==> src/rtl/hazard_stall_unit.sv <==
//-----------------------------------------------------------------------------
// hazard_stall_unit
//
// Pipeline hazard and stall controller for a classic 5-stage in-order core.
// It detects load-use hazards between IF/ID and ID/EX and handles taken-branch
// flushes. Optionally it holds the front end while a multi-cycle mult/div
// occupies EX. It also keeps a saturating count of front-end stall cycles.
//
// Optional feature: define MULDIV_STALL_EN to compile in the MD_BUSY state,
// its down-counter and the muldiv_done pulse. Without it, muldiv_start is
// ignored, the FSM stays in RUN and muldiv_done is tied low.
//
// Parameters
//   MULDIV_CYCLES  EX occupancy of a mult/div in cycles (2..255)
//
// Ports
//   clk           in   clock, all state updates on the rising edge
//   rst           in   asynchronous active-high reset
//   rs_id, rt_id  in   source registers of the IF/ID instruction
//   rt_ex         in   destination register of the load in ID/EX
//   mem_read_ex   in   ID/EX instruction is a load
//   branch_taken  in   branch resolved taken in EX this cycle
//   muldiv_start  in   mult/div entered EX this cycle
//   pc_write      out  PC update enable
//   ifid_write    out  IF/ID load enable
//   ifid_flush    out  zero the IF/ID register
//   idex_bubble   out  zero the control fields entering ID/EX
//   muldiv_done   out  one-cycle pulse on the first RUN cycle after MD_BUSY
//   stall_cycles  out  saturating count of cycles with pc_write low
//-----------------------------------------------------------------------------
`timescale 1ns/1ps

module hazard_stall_unit #(
    parameter int unsigned MULDIV_CYCLES = 8
) (
    input  logic        clk,
    input  logic        rst,
    input  logic [4:0]  rs_id,
    input  logic [4:0]  rt_id,
    input  logic [4:0]  rt_ex,
    input  logic        mem_read_ex,
    input  logic        branch_taken,
    input  logic        muldiv_start,
    output logic        pc_write,
    output logic        ifid_write,
    output logic        ifid_flush,
    output logic        idex_bubble,
    output logic        muldiv_done,
    output logic [15:0] stall_cycles
);

    typedef enum logic {
        RUN     = 1'b0,
        MD_BUSY = 1'b1
    } state_t;

`ifdef MULDIV_STALL_EN
    localparam bit MdEnable = 1'b1;
`else
    localparam bit MdEnable = 1'b0;
`endif

    state_t      state_q, state_d;
    logic [7:0]  cnt_q, cnt_d;
    logic [15:0] stall_q;
    logic        loadUse;

    // Register zero is hardwired, so a load targeting it never creates a hazard.
    assign loadUse = (state_q == RUN) && mem_read_ex && (rt_ex != 5'd0) &&
                     ((rt_ex == rs_id) || (rt_ex == rt_id));

    // Pipeline control and next state. A taken branch outranks a load-use
    // hazard because the stalled instruction is squashed anyway. The counter
    // is loaded with MULDIV_CYCLES-2 because the start cycle itself is spent
    // in RUN, and the count of 0 is still a busy cycle.
    always_comb begin
        pc_write    = 1'b1;
        ifid_write  = 1'b1;
        ifid_flush  = 1'b0;
        idex_bubble = 1'b0;
        state_d     = state_q;
        cnt_d       = cnt_q;
        case (state_q)
            RUN: begin
                if (branch_taken) begin
                    ifid_flush  = 1'b1;
                    idex_bubble = 1'b1;
                end else if (loadUse) begin
                    pc_write    = 1'b0;
                    ifid_write  = 1'b0;
                    idex_bubble = 1'b1;
                end else if (MdEnable && muldiv_start) begin
                    state_d = MD_BUSY;
                    cnt_d   = 8'(MULDIV_CYCLES - 2);
                end
            end
            MD_BUSY: begin
                pc_write    = 1'b0;
                ifid_write  = 1'b0;
                idex_bubble = 1'b1;
                if (cnt_q == 8'd0) begin
                    state_d = RUN;
                end else begin
                    cnt_d = cnt_q - 8'd1;
                end
            end
            default: begin
                state_d = RUN;
            end
        endcase
    end

    // State register.
    always_ff @(posedge clk or posedge rst) begin
        if (rst) begin
            state_q <= RUN;
        end else begin
            state_q <= state_d;
        end
    end

`ifdef MULDIV_STALL_EN
    logic done_q;

    // Busy counter and the completion pulse, which fires on the cycle after
    // the last busy cycle, i.e. the first cycle back in RUN.
    always_ff @(posedge clk or posedge rst) begin
        if (rst) begin
            cnt_q  <= 8'd0;
            done_q <= 1'b0;
        end else begin
            cnt_q  <= cnt_d;
            done_q <= (state_q == MD_BUSY) && (cnt_q == 8'd0);
        end
    end

    assign muldiv_done = done_q;
`else
    logic unusedBits;

    assign cnt_q       = 8'd0;
    assign muldiv_done = 1'b0;
    assign unusedBits  = ^cnt_d;
`endif

    // Stall counter sticks at all-ones instead of wrapping.
    always_ff @(posedge clk or posedge rst) begin
        if (rst) begin
            stall_q <= 16'd0;
        end else if (!pc_write && (stall_q != 16'hFFFF)) begin
            stall_q <= stall_q + 16'd1;
        end
    end

    assign stall_cycles = stall_q;

endmodule

==> config.mk <==
export PLATFORM = ihp-sg13g2
export DESIGN_NAME = hazard_stall_unit
export DESIGN_NICKNAME = d
export VERILOG_FILES = /design/src/rtl/hazard_stall_unit.sv
export SDC_FILE = /design/constraint.sdc
export NUM_CORES = 1
export LEC_CHECK = 0
export BUFFER_PORTS_ARGS = -buffer_cell sg13g2_buf_2
export CAP_MARGIN = 15
export CORE_AREA = 17 17 90 93
export DETAILED_ROUTE_END_ITERATION = 10
export DIE_AREA = 0 0 107 110
export GPL_ROUTABILITY_DRIVEN = 0
export GPL_TIMING_DRIVEN = 0
export MAX_ROUTING_LAYER = Metal4
export PLACE_DENSITY = 0.69
export SLEW_MARGIN = 0
export SYNTH_ARGS = -nofsm -noshare
export SYNTH_HDL_FRONTEND = slang
export SYNTH_SLANG_ARGS = --single-unit
==> constraint.sdc <==
create_clock -name clk -period 3.1 [get_ports clk]
set_input_delay 0.775 -clock clk [delete_from_list [all_inputs] [get_ports clk]]
set_output_delay 0.775 -clock clk [all_outputs]
set_load 0.1 [all_outputs]
## After elaboration in Yosys (flattened, before gate mapping)

Cells that the tools add are included.

- Input port bits: 20
- Output and inout port bits: 21
- Word-level logic and storage cells: 16
- Bits in registers: 16

- Eq/ne operators: 3
- Add/subtract/negate cells: 1
- Reductions and logical operators: 6
- Multiplexer cells: 5

Operators by type and width:

| kind | count |
|---|---|
| $add A16 B1 Y16 const B | 1 |
| $ne A16 B16 Y1 const B | 1 |
| $eq A5 B5 Y1 | 2 |
| $mux W1 | 5 |
| $reduce_bool A5 Y1 | 1 |
| $logic_and A1 B1 Y1 | 3 |
| $logic_not A1 Y1 | 1 |
| $logic_or A1 B1 Y1 | 1 |

## Depth between registers and ports, before layout

- Depth in word-level cells: 7
- Gate-level depth with buffers: 7
- Depth with buffers taken out: 5

## Worst setup path after synthesis

OpenSTA, ideal clock, no wires.

- Path kind: input port to output port
- Start: in rt_ex[0]
- End: out pc_write
- Buffers on the path: 1
- Path slack: 274 ps
- Data required time: 2325 ps
- Stages: 5
- Arrival time: 2051 ps
- Path through: or4_1 o21ai_1 nand2b_1 or2_1 buf_1

- Cells in the longest elaborated chain, start to end: 5
- Elaborated cells between the ends (all ways): 8
- Those cells by class: eq/ne: 2; mux: 2; reduce/logical: 4

RTL lines:

| what | line | source |
|---|---|---|
| from (decl) | 40 | `input logic [4:0] rt_ex,` |
| $eq A5 B5 Y1 / $reduce_bool A5 Y1 (equally long branches) | 70, 69 |  |
| $logic_or A1 B1 Y1 / $logic_and A1 B1 Y1 (equally long branches) | 70, 69 |  |
| $logic_and A1 B1 Y1 * | 69 | `assign loadUse = (state_q == RUN) && mem_read_ex && (rt_ex != 5'd0) &&` |
| $mux W1 * (2 in series) | n/a |  |
| to (decl) | 44 | `output logic pc_write,` |

Every way passes the cells marked *; elsewhere a longest branch is shown, timed or not.

## Worst setup path after layout

- Start: in rt_ex[3]
- End: out idex_bubble

- Cells in the longest elaborated chain, start to end: 5
- Elaborated cells between the ends (all ways): 8
- Those cells by class: eq/ne: 2; mux: 2; reduce/logical: 4

RTL lines:

| what | line | source |
|---|---|---|
| $eq A5 B5 Y1 / $reduce_bool A5 Y1 (equally long branches) | 70, 69 |  |
| $logic_or A1 B1 Y1 / $logic_and A1 B1 Y1 (equally long branches) | 70, 69 |  |
| $logic_and A1 B1 Y1 * | 69 |  |
| $mux W1 * | 88 | `end else if (loadUse) begin` |
| $mux W1 * | 85 | `if (branch_taken) begin` |
| to (decl) | 47 | `output logic idex_bubble,` |

Marked as above.

==> flow_metrics.py <==
metrics = {
    "sta": {
        "final.period_utilization": 0.863,
        "worst_clock_skew_ps": 2.73,
        "max_clock_freq_mhz": 374,
        "timing.final.setup_violations": 0,
        "finalHoldWorstSlack_ps": 291,
        "fin_crit_ps": 2680,
        "timing.final.max_slew_violations": 0,
        "timing_hold_violations_final": 0,
        "fanout_violations": 0,
        "unrepaired_setup_endpoints_after_global_routing": "no",
        "totalNegativeSetupSlack_ps": 0,
        "worst_pin_slew_ps": 289,
        "slew_headroom": 0.885,
    },
    "setup_path": {
        "cp.buffers_inverters": 5,
        "worst-path-max-fanout": 8,
        "critical_path_startpoint_category": "primary input",
        "max_stage_delay_ps": 240,
        "worst_path_dominant_cell_family": "buffers and inverters",
        "arr_time_crit_path_ps": 1900,
        "kind_of_end_point_of_the_critical_path": "output pin",
        "critical_path.slowest_cell": "buf_2",
        "critical_path_class": "primary input to output pin",
        "cp.required_ps": 2320,
        "crit_chain": "buf_2, xor2_1, nor3_1, a22oi_1, buf_4, buf_4, buf_1, o21ai_1, buf_2",
    },
    "clock_tree": {
        "cts_max_path_buffers": 2,
        "clkSlewWorstSetupHoldPaths_ps": 40,
        "postCtsResizedCells": 0,
        "clock-root-buffer": "buf_4",
        "cts_hold_repair.buffers": 0,
        "numClockSinks": 16,
        "postCtsSetupBuffers": 0,
        "cts_made_buffers": 5,
        "cts_tree": "built",
        "clk_latency_ps": 190,
        "cts_max_level": 2,
    },
    "cells_and_area": {
        "utilization": 0.415,
        "fin_area_um2": 2160,
        "drive_gt1_frac": 0.327,
        "largest_reg_flops": 16,
        "antenna_cells": 0,
        "num-nets-final": 169,
        "sequential_cell_area_um2": 784,
        "multiInputGateArea_um2": 836,
        "area_growth_pct": 25.5,
        "n_fill_cell": 322,
    },
    "yosys": {
        "synth.cell_area_um2": 1720,
        "ys.warnings.count": 1,
        "synth.most_common_cell": "xor2_1",
        "yosys.cell_types.count": 24,
        "post_synthesis_sequential_element_count": 16,
        "ys_seq_area_frac": 0.456,
        "synth_top_area_frac": 0.456,
        "synth_top_cell_by_area": "dfrbpq_1",
        "yosys_most_used_dff": "dfrbpq_1",
        "yosys-top-cells-count": "xor2_1, dfrbpq_1, nor4_1",
        "synthesis.nets": 121,
        "syn_area_per_cell_um2": 17.0,
        "postSynthCellCount": 101,
        "synthTopCellsByArea": "dfrbpq_1, xor2_1, nor4_1, xnor2_1, or4_1",
    },
    "placement": {
        "place.detailed.hpwl_um": 3040,
        "port-buffer-count": 38,
        "placedInstanceArea_um2": 2090,
    },
    "floorplan": {
        "fp.dieH_um": 110,
        "initial_core_util": 0.330,
        "core_area_um2": 5210,
        "die_x_um": 107,
        "std_cell_rows": 19,
        "top_ports": 41,
        "num_tap_cells": 0,
        "dieArea_um2": 11800,
    },
    "global_route": {
        "globalRouteTotalUtil": 0.0635,
        "grt_pass1_vias": 914,
        "globalRouteOverflowTotal": 0,
        "grt_start_max_net_pins": 9,
        "first_pass_grt_wire_length_um": 5770,
        "initial_antenna_violation_count": 0,
    },
    "route": {
        "drt-initial-drc-count": 69,
        "via_count": 851,
        "routed_wirelength_um": 3700,
        "drt_pre_antenna_iters": 4,
        "drc_errors": 0,
        "drtAntennaViolNets": 0,
        "detail_route.vias_per_cell": 5.79,
        "routed_wire_length_per_instance_um": 25.2,
    },
    "pwr": {
        "power.leakage_nw": 202,
        "vdd_drop_max_v": 0.00128,
        "finalPower_mw": 0.566,
        "power_density_nw_per_um2": 262,
    },
    "min_path": {
        "min_path_type": "flop to flop",
    },
    "job": {
        "count_of_maximum_capacitance_violations": 0,
    },
    "run_status": {
        "status": "complete, no violations",
    },
}
report_power, final:
part	switching (mW)	total, mW	internal (mW)
clock network	0.0495	0.109	0.0590
registers	0.0160	0.318	0.301
logic	0.105	0.140	0.0346
total	0.171	0.566	0.395
final timing paths:
path	startpoint	end	slack, ps	cells after the start
worst max-delay path	rt_ex[3]	idex_bubble	420	9
max in group asynchronous	rst	stall_cycles[3]	1750	4
worst max register to register	stall_cycles[1]	stall_cycles[14]	1810	4
worst min-delay path	stall_cycles[3]	stall_cycles[3]	290	1
worst min register to register	stall_cycles[3]	stall_cycles[3]	290	1
min in group asynchronous	rst	stall_cycles[8]	810	2
routing by layer:
layer,vias up,track usage,wire (um)
Metal1,453,-,-
Metal2,382,0.112,1920
Metal3,16,0.0760,1720
Metal4,0,0,65
Metal5,-,-,0
through the flow:
step           instances  worst slack, ps
2_1_floorplan        101              274
3_3_place_gp         139              520
3_5_place_dp         142              428
4_1_cts              147              423
5_1_grt              147              295
6_report             147              424
cell type report:
type,count,area share
plain buffers,6,0.0277
clock buffers,5,0.0336
inverters,6,0.0151
multi-input cells,72,0.387
flip-flops and latches,16,0.363
tie cells,1,0.00336
repair buffers,41,0.170
logic make-up (layout without fill, tap and decap cells):
family,after synthesis,count (layout),synth area share
compound gates,7,7,0.0401
xor+xnor,23,23,0.194
buf+inv,12,58,0.0538
flops,16,16,0.456
mux,1,1,0.0105
other cells,1,1,0.00422
simple gates,41,41,0.242
worst reg2reg max path: cells and delay by family (launching register included):
kind,cells,stage delay (ps)
mux,1,220
simple gates,3,720
flops,1,230
layout by cell type, fill, tap and decap left out:
cell type / synthesis / routed
dfrbpq_1: 16 / 16
buf_4: 2 / 7
or2_1: 6 / 6
nor3_1: 5 / 5
or2_2: 1 / 1
a21o_1: 1 / 1
mux2_1: 1 / 1
tielo: 1 / 1
nor2_1: 2 / 2
buf_1: 3 / 6
nor3_2: 1 / 1
nor4_1: 9 / 9
a22oi_1: 1 / 1
nand2_1: 5 / 5
nand4_1: 5 / 5
or4_1: 4 / 4
xor2_1: 18 / 18
a21oi_1: 1 / 1
buf_2: 1 / 39
nand2b_1: 2 / 2
o21ai_1: 4 / 4
xnor2_1: 5 / 5
nand3_1: 1 / 1
inv_1: 6 / 6
No activity file was read; power rests on OpenSTA's default activity.
